--- src/rtl/midi_uart_rx.sv ---
// midi_uart_rx -- MIDI serial receiver (8N1, 16x oversampled).
//
// Ports:
//   clk        : system clock, all logic on the rising edge
//   rst        : synchronous active-high reset
//   midi_rx    : asynchronous serial input, idle high
//   midi_word  : last correctly framed byte
//   midi_valid : one-cycle pulse when midi_word is updated
//   frame_err  : one-cycle pulse when a stop bit is read as 0
//   rx_busy    : high whenever the receiver is not in IDLE
//
// Each bit is decided by a majority vote of samples 7, 8 and 9 of its sixteen
// sample ticks. After reset or a framing error the receiver waits for a full
// bit-time of continuous high line before it will look for a start edge again.
module midi_uart_rx #(
  parameter int CLK_HZ = 48000000,
  parameter int BAUD   = 31250
) (
  input  logic       clk,
  input  logic       rst,
  input  logic       midi_rx,
  output logic [7:0] midi_word,
  output logic       midi_valid,
  output logic       frame_err,
  output logic       rx_busy
);

  localparam int OSR_DIV = CLK_HZ / (BAUD * 16);
  localparam int DIV_W   = (OSR_DIV > 1) ? $clog2(OSR_DIV) : 1;
  localparam logic [DIV_W-1:0] DIV_LAST = DIV_W'(OSR_DIV - 1);

  typedef enum logic [2:0] {
    ST_IDLE  = 3'd0,
    ST_START = 3'd1,
    ST_DATA  = 3'd2,
    ST_STOP  = 3'd3,
    ST_BREAK = 3'd4
  } state_t;

  state_t           r_state;
  state_t           w_state_nxt;
  logic             r_sync1;
  logic             r_sync2;
  logic             r_rx_prev;
  logic [DIV_W-1:0] r_div;
  logic [3:0]       r_samp;
  logic [3:0]       r_bit;
  logic             r_v7;
  logic             r_v8;
  logic [7:0]       r_shift;
  logic [4:0]       r_hi_cnt;
  logic [7:0]       r_word;
  logic             r_valid;
  logic             r_err;
  logic             r_busy;

  logic w_rx;
  logic w_fall;
  logic w_tick;
  logic w_s9;
  logic w_s15;
  logic w_vote;
  logic w_load;
  logic w_err;
  logic w_busy_nxt;

  assign w_rx   = r_sync2;
  // Only a start edge seen while idle re-aligns the sampling grid.
  assign w_fall = (r_state == ST_IDLE) && r_rx_prev && !w_rx;
  assign w_tick = (r_div == DIV_LAST);
  assign w_s9   = w_tick && (r_samp == 4'd9);
  assign w_s15  = w_tick && (r_samp == 4'd15);
  // Samples 7 and 8 are held in flops; sample 9 is the live line value.
  assign w_vote = (r_v7 & r_v8) | (r_v7 & w_rx) | (r_v8 & w_rx);

  // Two-flop synchronizer plus one delayed copy for edge detection.
  always_ff @(posedge clk) begin
    if (rst) begin
      r_sync1   <= 1'b1;
      r_sync2   <= 1'b1;
      r_rx_prev <= 1'b1;
    end else begin
      r_sync1   <= midi_rx;
      r_sync2   <= r_sync1;
      r_rx_prev <= r_sync2;
    end
  end

  // State register.
  always_ff @(posedge clk) begin
    if (rst) begin
      r_state <= ST_BREAK;
    end else begin
      r_state <= w_state_nxt;
    end
  end

  // Next-state logic.
  always_comb begin
    w_state_nxt = r_state;
    case (r_state)
      ST_IDLE: begin
        if (w_fall) w_state_nxt = ST_START;
        else        w_state_nxt = ST_IDLE;
      end
      ST_START: begin
        if (w_s9 && w_vote) w_state_nxt = ST_IDLE;
        else if (w_s15)     w_state_nxt = ST_DATA;
        else                w_state_nxt = ST_START;
      end
      ST_DATA: begin
        if (w_s15 && (r_bit == 4'd8)) w_state_nxt = ST_STOP;
        else                          w_state_nxt = ST_DATA;
      end
      ST_STOP: begin
        // Leaving at sample 9 of the stop bit lets a back-to-back start edge be caught.
        if (w_s9) w_state_nxt = w_vote ? ST_IDLE : ST_BREAK;
        else      w_state_nxt = ST_STOP;
      end
      ST_BREAK: begin
        if (w_tick && w_rx && (r_hi_cnt == 5'd15)) w_state_nxt = ST_IDLE;
        else                                       w_state_nxt = ST_BREAK;
      end
      default: w_state_nxt = ST_BREAK;
    endcase
  end

  // Output decode: frame completion events and next busy value.
  always_comb begin
    w_load = 1'b0;
    w_err  = 1'b0;
    if ((r_state == ST_STOP) && w_s9) begin
      w_load = w_vote;
      w_err  = !w_vote;
    end else begin
      w_load = 1'b0;
      w_err  = 1'b0;
    end
    w_busy_nxt = (w_state_nxt != ST_IDLE);
  end

  // Tick divider, sample/bit counters, vote samples and the break run counter.
  always_ff @(posedge clk) begin
    if (rst) begin
      r_div    <= '0;
      r_samp   <= 4'd0;
      r_bit    <= 4'd0;
      r_v7     <= 1'b1;
      r_v8     <= 1'b1;
      r_hi_cnt <= 5'd0;
    end else if (w_fall) begin
      r_div  <= '0;
      r_samp <= 4'd0;
      r_bit  <= 4'd0;
    end else begin
      r_div <= w_tick ? '0 : r_div + DIV_W'(1);
      if (w_tick) r_samp <= r_samp + 4'd1;
      if (w_s15 && ((r_state == ST_START) || (r_state == ST_DATA))) r_bit <= r_bit + 4'd1;
      if (w_tick && (r_samp == 4'd7)) r_v7 <= w_rx;
      if (w_tick && (r_samp == 4'd8)) r_v8 <= w_rx;
      if (r_state != ST_BREAK) r_hi_cnt <= 5'd0;
      else if (w_tick)         r_hi_cnt <= w_rx ? r_hi_cnt + 5'd1 : 5'd0;
    end
  end

  // Data shift register (LSB arrives first, so shift right).
  always_ff @(posedge clk) begin
    if (rst || w_fall) begin
      r_shift <= 8'h00;
    end else if ((r_state == ST_DATA) && w_s9) begin
      r_shift <= {w_vote, r_shift[7:1]};
    end
  end

  // Registered outputs.
  always_ff @(posedge clk) begin
    if (rst) begin
      r_word  <= 8'h00;
      r_valid <= 1'b0;
      r_err   <= 1'b0;
      r_busy  <= 1'b1;
    end else begin
      if (w_load) r_word <= r_shift;
      r_valid <= w_load;
      r_err   <= w_err;
      r_busy  <= w_busy_nxt;
    end
  end

  assign midi_word  = r_word;
  assign midi_valid = r_valid;
  assign frame_err  = r_err;
  assign rx_busy    = r_busy;

endmodule

--- config.mk ---
export PLATFORM = asap7
export DESIGN_NAME = midi_uart_rx
export DESIGN_NICKNAME = d
export VERILOG_FILES = /design/src/rtl/midi_uart_rx.sv
export SDC_FILE = /design/constraint.sdc
export NUM_CORES = 1
export LEC_CHECK = 0
export ABC_AREA = 1
export BUFFER_PORTS_ARGS = -buffer_cell BUFx2_ASAP7_75t_R
export CAP_MARGIN = 20
export CORE_ASPECT_RATIO = 1.1
export CORE_MARGIN = 2
export CORE_UTILIZATION = 47
export CORNER = BC
export DETAILED_ROUTE_END_ITERATION = 10
export GPL_ROUTABILITY_DRIVEN = 0
export PLACE_DENSITY = 0.66
export SETUP_SLACK_MARGIN = 2.0
export SYNTH_ARGS = -nofsm -noshare
export SYNTH_HDL_FRONTEND = slang
export SYNTH_SLANG_ARGS = --single-unit
--- constraint.sdc ---
# times in ps, capacitances in fF
create_clock -name clk -period 390 [get_ports clk]
set_clock_uncertainty 20 [all_clocks]
set_input_delay 78 -clock clk [delete_from_list [all_inputs] [get_ports clk]]
set_output_delay 78 -clock clk [all_outputs]
set_load 0.5 [all_outputs]
Word-level counts from Yosys, hierarchy flattened
Index checks and enable logic that the tools add are counted.

word-level totals
  register bits after elaboration = 47
  bits in latches = 0
  RAM bits = 0
  bits in read-only memories = 0
  bits of input ports = 3
  output and inout port bits = 11
  word-level logic and storage cells = 76
  memories kept = 0

operators by class
  add/sub/neg operators = 4
  multiply operators = 0
  divide/modulo/power cells = 0
  magnitude comparators = 0
  equal/unequal tests = 12
  shifts and indexed selects = 0
  muxes and demuxes = 12
  bitwise logic cells = 7
  reduce and logical (&&, ||, !) cells = 26

operators with widths
  kind                                                             number
  4-bit == test, second input constant                             4
  5-bit two-way mux                                                3
  3-bit case mux with 5 select lines                               1
  1-bit logical AND                                                13
  3-bit two-way mux                                                3
  4-bit by 1-bit adder with 4-bit output, second input constant    2
  7-bit by 1-bit adder with 7-bit output, second input constant    1
  7-bit == test, second input constant                             1
  3-bit by 2-bit == test with 1-bit output, second input constant  2
  2-bit AND reduction                                              3
  5-bit by 1-bit adder with 5-bit output, second input constant    1
  5-bit by 4-bit == test with 1-bit output, second input constant  1
  4-bit by 3-bit == test with 1-bit output, second input constant  1
  2-bit two-way mux                                                2
  2-bit OR reduction                                               2
  1-bit AND                                                        3
  3-bit by 1-bit == test with 1-bit output, second input constant  1
  3-bit == test, second input constant                             1
  3-bit logical NOT                                                1
  1-bit two-way mux                                                3
  3-bit inequality test, second input constant                     1
  3-bit nonzero test                                               1
  3-bit OR reduction                                               1
  1-bit logical NOT                                                2
  4 further kinds                                                  7

Logic depth before layout (Yosys ltp)
Gate-level depths: netlist of the first run.

  depth after elaboration = 7
  gate-level depth with buffers = 9
  depth with buffers taken out = 9

Worst setup path after synthesis of the first run
Ideal clock, no wire load.

  kind = input port to flip-flop
  start point = input rst
  end point = register r_shift[7]
  setup time = 15.0 ps
  data arrival time = 175.9 ps
  slack = 179.1 ps
  stages on the path = 6
  cell sequence = BUFx4f -> INVx2 -> NAND2x1 -> INVx1 -> OAI21x1 -> AOI21x1

between the ends
  cells in the longest elaborated chain, start to end = 1

ends and longest elaborated chain
  item                    line  text
  start: declaration      20    input logic rst,
  1-bit logical OR        168   if (rst || w_fall) begin
  end signal: assignment  171   r_shift <= {w_vote, r_shift[7:1]};
  end: declaration        50    logic [7:0] r_shift;

Every way passes these cells.
A chain may end at the register's enable or synchronous reset.

Worst setup path in the final report of the first run
  start point = register r_sync2
  end point = register r_busy (netlist: rx_busy)

between the ends
  cells in the longest elaborated chain, start to end = 7
  elaborated cells between the ends (all ways) = 16

ends and longest elaborated chain
  item                                                    line      text
  start: declaration                                      43        logic r_sync2;
  start signal: assignment                                84        r_sync2 <= r_sync1;
  1-bit AND                                               74        assign w_vote = (r_v7 & r_v8) | (r_v7 & w_rx) | (r_v8 & w_rx);
  1-bit bitwise OR (2 in a row)                           74
  3-bit two-way mux or 1-bit logical AND (tied branches)  117, 107
  3-bit two-way mux or 2-bit two-way mux (tied branches)  117, 107
  3-bit case mux with 5 select lines *                    101       case (r_state)
  3-bit nonzero test *                                    139       w_busy_nxt = (w_state_nxt != ST_IDLE);
  end signal: assignment                                  186       r_busy <= w_busy_nxt;
  end: declaration                                        55        logic r_busy;

Mark *: on every way between the ends. The rest lies on a longest branch, timed or not.

==> flow_summary_export.csv, run 1 <==
group,metric,value,unit
outcome,status,"finished clean",
pwr,p_leak,0.0228,uW
drt,wirelength,509,um
pwr,p_switching,69.3,uW
synth,synth.cell_area,36.0,sq um
die,rows,33,
clock_network,insertion_delay,42,ps
sta,min_period,242,ps
clock_network,path_clk_slew,31,ps
final_layout,layout_commonest_cell,"DFFHQNx1",
run,maxCapViolCount,0,
clock_network,htree_levels,2,
clock_network,post_cts_resize_count,0,
die,ios,14,
clock_network,cts_hold_buffers,0,
final_layout,final_cell_mix,"47 x DFFHQNx1, 43 x INVx1, 34 x NAND2x1, 29 x NOR2x1, 26 x AOI21x1",
synth,synth_seq_cells,47,
synth,synth_warnings,1,
die,dieArea,163,sq um
drt,drc,0,
pwr,p_int,222,uW
final_layout,fin_cells,357,
placed_design,io_buffers,13,
synth,syn-num-nets,281,
critical_path,crit_type,"flop to flop",
final_layout,final_area,38.5,sq um
sta,tightest_slew,109,ps
critical_path,cp.arrival,257,ps
synth,synthXorXnorAreaFrac,3.12,%
die,die_w,12.3,um
synth,syn-instance-count,278,
sta,final-hold-violation-count,0,
pwr,power.share.clock,33.8,%
drt,vias_per_cell,5.67,
critical_path,worst_setup_path_end_kind,"flop",
placed_design,dp_hpwl,391,um
grt,grt_pass1_vias,1914,
clock_network,cts_tree,"done",
clock_network,root_buffer,"BUFx2",
synth,syn_avg_cell_area,0.129,sq um
sta,finalCritPeriodShare,62.1,%
drt,vias,2025,
grt,grtUsageTotal,4.01,%
die,die_h,13.2,um
drt,drt_iter0_markers,80,
die,initial_utilization,48.8,%
pwr,vdd_drop_max,2.15,mV
pwr,power_density,7570,nW/um^2
drt,ant_nets,0,
sta,setup_violations,0,
synth,synthDistinctLibCells,27,
final_layout,syn_to_final_growth,7.02,%
clock_network,cts_buffer_depth,2,
placed_design,place_area,37.8,sq um
final_layout,fillers,388,
grt,grt_max_degree,18,
synth,synth_compound_area_share,19.1,%
critical_path,critPathMaxFanout,11,
critical_path,required,404,ps
placed_design,dp.cells,350,
clock_network,cts_buffers,5,
clock_network,cts_sinks,47,
synth,synth_comb_area_leader,"simple AND/OR/NAND/NOR gates",
grt,grt-ovfl-total,0,
synth,synthSimpleGateAreaFrac,30.7,%
synth,yosys.area_share.adder,0,%
clock_network,cts_setup_buffers,0,
pwr,p_seq_share,63.0,%
final_layout,layout.nets,294,
pwr,comb_power_share,3.2,%
final_layout,layout-drive-gt1-share,19.6,%
die,core,73.6,sq um
final_layout,diodes,0,
sta,drv_slew,0,
synth,ys_seq_area_share,38.1,%
critical_path,cp-start-kind,"flop",
sta,tns,0,ps
worst_hold_path,min_path_type,"flop to flop",
pwr,swShare,23.8,%
sta,rsz0062_at_grt,"no",
drt,drtPass1Iterations,2,
drt,wire_per_inst,1.43,um
sta,timing.fmax,4130,MHz
grt,grt_pass1_wl,870,um
sta,slew_headroom,65.8,%
==> critical path, stage by stage (launching register included) <==
cell      delay (ps)
DFFHQNx1          57
INVx1             18
AO21x1            23
NAND2x1           51
NOR2x1            27
NOR2x1            12
NOR2x1            14
NAND2x1           12
==> synth_stat cells, drive strengths merged <==
master,number,area (sq um)
DFFHQN,47,13.7
INV,46,2.10
NAND2,38,3.56
NOR2,35,3.41
AOI21,26,3.03
OAI21,17,1.98
AND3,15,1.31
AND2,8,0.700
BUF,8,1.14
AOI211,7,1.22
AO21,6,0.525
OR4,6,0.642
OR2,5,0.437
XOR2,4,0.642
NAND3,3,0.481
NOR3,3,0.481
XNOR2,3,0.481
OA21,1,0.102
==> layout make-up <==
type                    count  area (sq um)  share of cell area (%)
repair buffers             14          1.04                    2.69
inverters                  46          2.10                    5.46
multi-input cells         177          19.0                    49.4
clock buffers               6         0.598                    1.55
well taps                  66          1.92                    5.00
clock inverters             1         0.102                   0.265
flip-flops and latches     47          13.7                    35.6
==> per-stage QoR <==
step / total power, uW / util (%) / hold slack [ps] / worst slack (ps)
6_report: 291 / 52.3 / 13.4 / 148
5_1_grt: 299 / 52.3 / 14.2 / 139
4_1_cts: 293 / 52.3 / 13.4 / 147
3_5_place_dp: 200 / 51.3 / 11.4 / 115
3_3_place_gp: 200 / 51.3 / 12.1 / 116
2_1_floorplan: 200 / - / 10.4 / 179
==> layer usage <==
layer | track usage [%] | routed length, um | part of all wire [%]
M2 | 9.33 | 223 | 44
M3 | 7.75 | 249 | 49
M4 | 1.41 | 25 | 4.9
M5 | 1.03 | 10 | 2.0
M6 | 0 | 0 | 0
M7 | 0 | 0 | 0
==> power groups by stage <==
stage	clock network, uW	logic, uW	registers (uW)
6_report	98.4	9.43	183
5_1_grt	105	10.0	184
4_1_cts	100	9.57	183
3_5_place_dp	0	9.56	191
3_3_place_gp	0	9.49	191
2_1_floorplan	0	9.05	190
==> cell families after synthesis <==
family                    count (synthesis)
and+or+nand+nor                         113
AOI/OAI and AO/OA                        57
buffers and inverters                    54
DFF                                      47
xor gates and xnor gates                  7
==> worst paths after layout <==
kind                                    startpoint            endpoint  slack [ps]  cells after the start
worst max register to register  r_sync2$_SDFF_PP1_  rx_busy$_SDFF_PP1_         148                      7
worst min-delay path            r_sync1$_SDFF_PP1_  r_sync2$_SDFF_PP1_          13                      1
worst max-delay path            r_sync2$_SDFF_PP1_  rx_busy$_SDFF_PP1_         148                      7
worst min register to register  r_sync1$_SDFF_PP1_  r_sync2$_SDFF_PP1_          13                      1
==> registers in the layout, summed over array words and instances (netlist names) <==
signal      count
midi_word       8
r_shift         8
r_div           7
r_hi_cnt        5
r_bit           4
r_samp          4
r_state         3
frame_err       1
midi_valid      1
r_rx_prev       1
r_sync1         1
r_sync2         1
r_v7            1
r_v8            1
rx_busy         1
(Power assumes the default switching activity.)
==> run 2, diff against run 1 <==
--- a/config.mk
+++ b/config.mk
@@ -5,7 +5,7 @@
 export SDC_FILE = /design/constraint.sdc
 export NUM_CORES = 1
 export LEC_CHECK = 0
-export ABC_AREA = 1
+export ABC_AREA = 0
 export BUFFER_PORTS_ARGS = -buffer_cell BUFx2_ASAP7_75t_R
 export CAP_MARGIN = 20
 export CORE_ASPECT_RATIO = 1.1
@@ -14,7 +14,7 @@
 export CORNER = BC
 export DETAILED_ROUTE_END_ITERATION = 10
 export GPL_ROUTABILITY_DRIVEN = 0
-export PLACE_DENSITY = 0.66
+export PLACE_DENSITY = 0.69
 export SETUP_SLACK_MARGIN = 2.0
 export SYNTH_ARGS = -nofsm -noshare
 export SYNTH_HDL_FRONTEND = slang
==> constraint.sdc (replaced) <==
# times in ps, capacitances in fF
create_clock -name clk -period 220 [get_ports clk]
set_clock_uncertainty 20 [all_clocks]
set_input_delay 44 -clock clk [delete_from_list [all_inputs] [get_ports clk]]
set_output_delay 44 -clock clk [all_outputs]
set_load 0.5 [all_outputs]
==> flow_summary_export.csv, run 2 <==
group,metric,value,unit
synth,synth_commonest_cells,"47 x DFFHQNx1, 39 x INVx1, 25 x NAND2x1, 19 x OA211x2, 12 x AND3x1",
critical_path,startpoint,"r_div[4]$_SDFF_PP0_",
final_layout,diodes,0,
synth,syn-instance-count,238,
worst_hold_path,min_path_cells,3,
synth,synthTopCellsByArea,"DFFHQNx1 44%, OA211x2 7.2%, NAND2x1 7.1%",
grt,grt_max_degree,18,
drt,vias,2134,
placed_design,io_buffers,13,
sta,final-hold-violation-count,0,
die,die_h,12.5,um
synth,synth_compound_area_share,16.7,%
run,maxCapViolCount,0,
synth,yosysTopAreaCell,"DFFHQNx1",
grt,grtUsageTotal,4.34,%
die,rows,30,
die,ios,14,
critical_path,critPathMaxFanout,14,
synth,synth_seq_cells,47,
synth,synthArstFlopShare,0,%
sta,min_period,231,ps
clock_network,cts_sinks,47,
sta,finalCritPeriodShare,105,%
synth,syn-num-nets,241,
critical_path,endpoint,"midi_word[3]$_SDFFE_PP0P_",
drt,vias_per_cell,6.22,
drt,drtPass1Iterations,4,
clock_network,cts_buffer_depth,2,
outcome,status,"finished, violations left",
sta,rsz0062_at_grt,"yes",
synth,synth_most_common_cell,"DFFHQNx1",
critical_path,cp.arrival,245,ps
grt,grt-ovfl-total,0,
clock_network,root_buffer,"BUFx2",
grt,grt_pass1_wl,854,um
sta,setup_violations,21,
synth,synth_comb_area_leader,"simple AND/OR/NAND/NOR gates",
synth,yosys.area_share.adder,0.424,%
synth,synthFlopType,"DFFHQNx1",
critical_path,worst_setup_path_end_kind,"flop",
synth,synthDistinctLibCells,31,
sta,tightest_slew,60.3,ps
critical_path,r2r_start,"r_div[4]$_SDFF_PP0_",
final_layout,layout_commonest_cell,"DFFHQNx1",
final_layout,syn_to_final_growth,21.6,%
worst_hold_path,min_path_type,"primary input to flop",
placed_design,place_ws,-13.9,ps
synth,ys_seq_area_share,44.3,%
die,dieArea,147,sq um
sta,slew_headroom,81.1,%
final_layout,final_area,37.6,sq um
clock_network,path_clk_slew,34,ps
final_layout,layout.nets,285,
die,core,62.1,sq um
synth,synthSimpleGateAreaFrac,27.1,%
sta,setup_slack,-10.9,ps
clock_network,cts_buffers,5,
critical_path,crit_type,"flop to flop",
clock_network,cts_tree,"done",
synth,syn_avg_cell_area,0.130,sq um
critical_path,required,234,ps
final_layout,final_cell_mix,"47 x DFFHQNx1, 39 x INVx1, 29 x BUFx3, 25 x NAND2x1, 20 x BUFx2",
drt,drt_iter0_markers,78,
grt,grt_pass1_vias,1963,
critical_path,reg2reg_to,"midi_word[3]$_SDFFE_PP0P_",
drt,wire_per_inst,1.52,um
worst_hold_path,hp-start,"rst",
sta,timing.fmax,4330,MHz
sta,drv_slew,0,
synth,synth_top_area_share,44.3,%
clock_network,insertion_delay,42,ps
pwr,p_leak,0.0272,uW
drt,drc,0,
drt,ant_nets,0,
synth,synthXorXnorAreaFrac,2.07,%
clock_network,htree_levels,2,
synth,synth.cell_area,30.9,sq um
critical_path,r2r_cells,6,
die,die_w,11.7,um
critical_path,cp-start-kind,"flop",
critical_path,reg2reg_slack,-11,ps
placed_design,place_area,35.0,sq um
drt,wirelength,521,um
placed_design,dp_hpwl,368,um
synth,synth_warnings,1,
die,initial_utilization,49.8,%
pwr,power_density,16500,nW/um^2
outcome,violations,"negative setup slack",
final_layout,fillers,326,
final_layout,layout-drive-gt1-share,37.1,%
pwr,vdd_drop_max,6.71,mV
run 2: kinds of logic after synthesis:
family                     Yosys count
and+or+nand+nor                     89
buffers and inverters               52
DFF                                 47
adders and majority gates            1
xor gates and xnor gates             4
AOI/OAI and AO/OA                   45
run 2: per-layer routing:
metal | vias up | share of wire [%] | global-route usage (%) | wire length, um
M5 | 0 | 2.1 | 1.20 | 11
M1 | 891 | - | - | -
M4 | 8 | 7.3 | 1.50 | 38
M6 | 0 | 0 | 0 | 0
M7 | - | 0 | 0 | 0
M3 | 87 | 49 | 8.56 | 256
M2 | 1148 | 41 | 9.77 | 215
run 2: stage by stage:
step                TNS [ps]  hold slack [ps]  util (%)  total power (uW)  cells
floorplan               -361             10.4         -               352    238
global route            -229             1.54      60.5               632    343
CTS                     -105             1.07      59.0               622    337
finish                  -121             2.26      60.5               619    343
global placement        -130             10.5      56.3               357    325
detailed placement      -228             10.6      56.3               357    325
run 2: power breakdown:
| group | switching (uW) | total [uW] | internal [uW] |
|---|---|---|---|
| Clock | 117 | 274 | 157 |
| Sequential | 1.61 | 325 | 323 |
| Combinational | 10.8 | 20.6 | 9.84 |
| Total | 129 | 619 | 490 |
run 2: worst min-delay path by stage:
stage	slack, ps	endpoint
floorplan	10	r_sync2$_SDFF_PP1_
global placement	11	r_sync2$_SDFF_PP1_
detailed placement	11	r_sync2$_SDFF_PP1_
CTS	1	midi_valid$_SDFF_PP0_
global route	2	midi_valid$_SDFF_PP0_
finish	2	midi_valid$_SDFF_PP0_
run 2: repair_timing:
action	CTS	global route
hold buffers	2	0
hold endpoints to repair	2	0
gates resized for setup	1	6
pin swaps	5	10
setup buffers	2	5
endpoints found under the setup margin	23	26
cloned	0	1
run 2: area by class of cell:
| cell class | instances | area [sq um] | area share [%] |
|---|---|---|---|
| clock buffer | 7 | 1.24 | 3.30 |
| tap | 60 | 1.75 | 4.65 |
| inverter | 39 | 1.71 | 4.54 |
| multi-input combinational | 139 | 14.6 | 38.8 |
| clock inverter | 1 | 0.117 | 0.310 |
| sequential | 47 | 13.7 | 36.4 |
| timing repair buffer | 50 | 4.51 | 12.0 |
run 2: critical path, cell delays in order, from the launching register on:
cell and delay [ps]:
DFFHQNx1 43, OR5x1 41, OR3x2 34, OR4x1 31, BUFx6f 19, NAND2x1 10
OA211x2 20
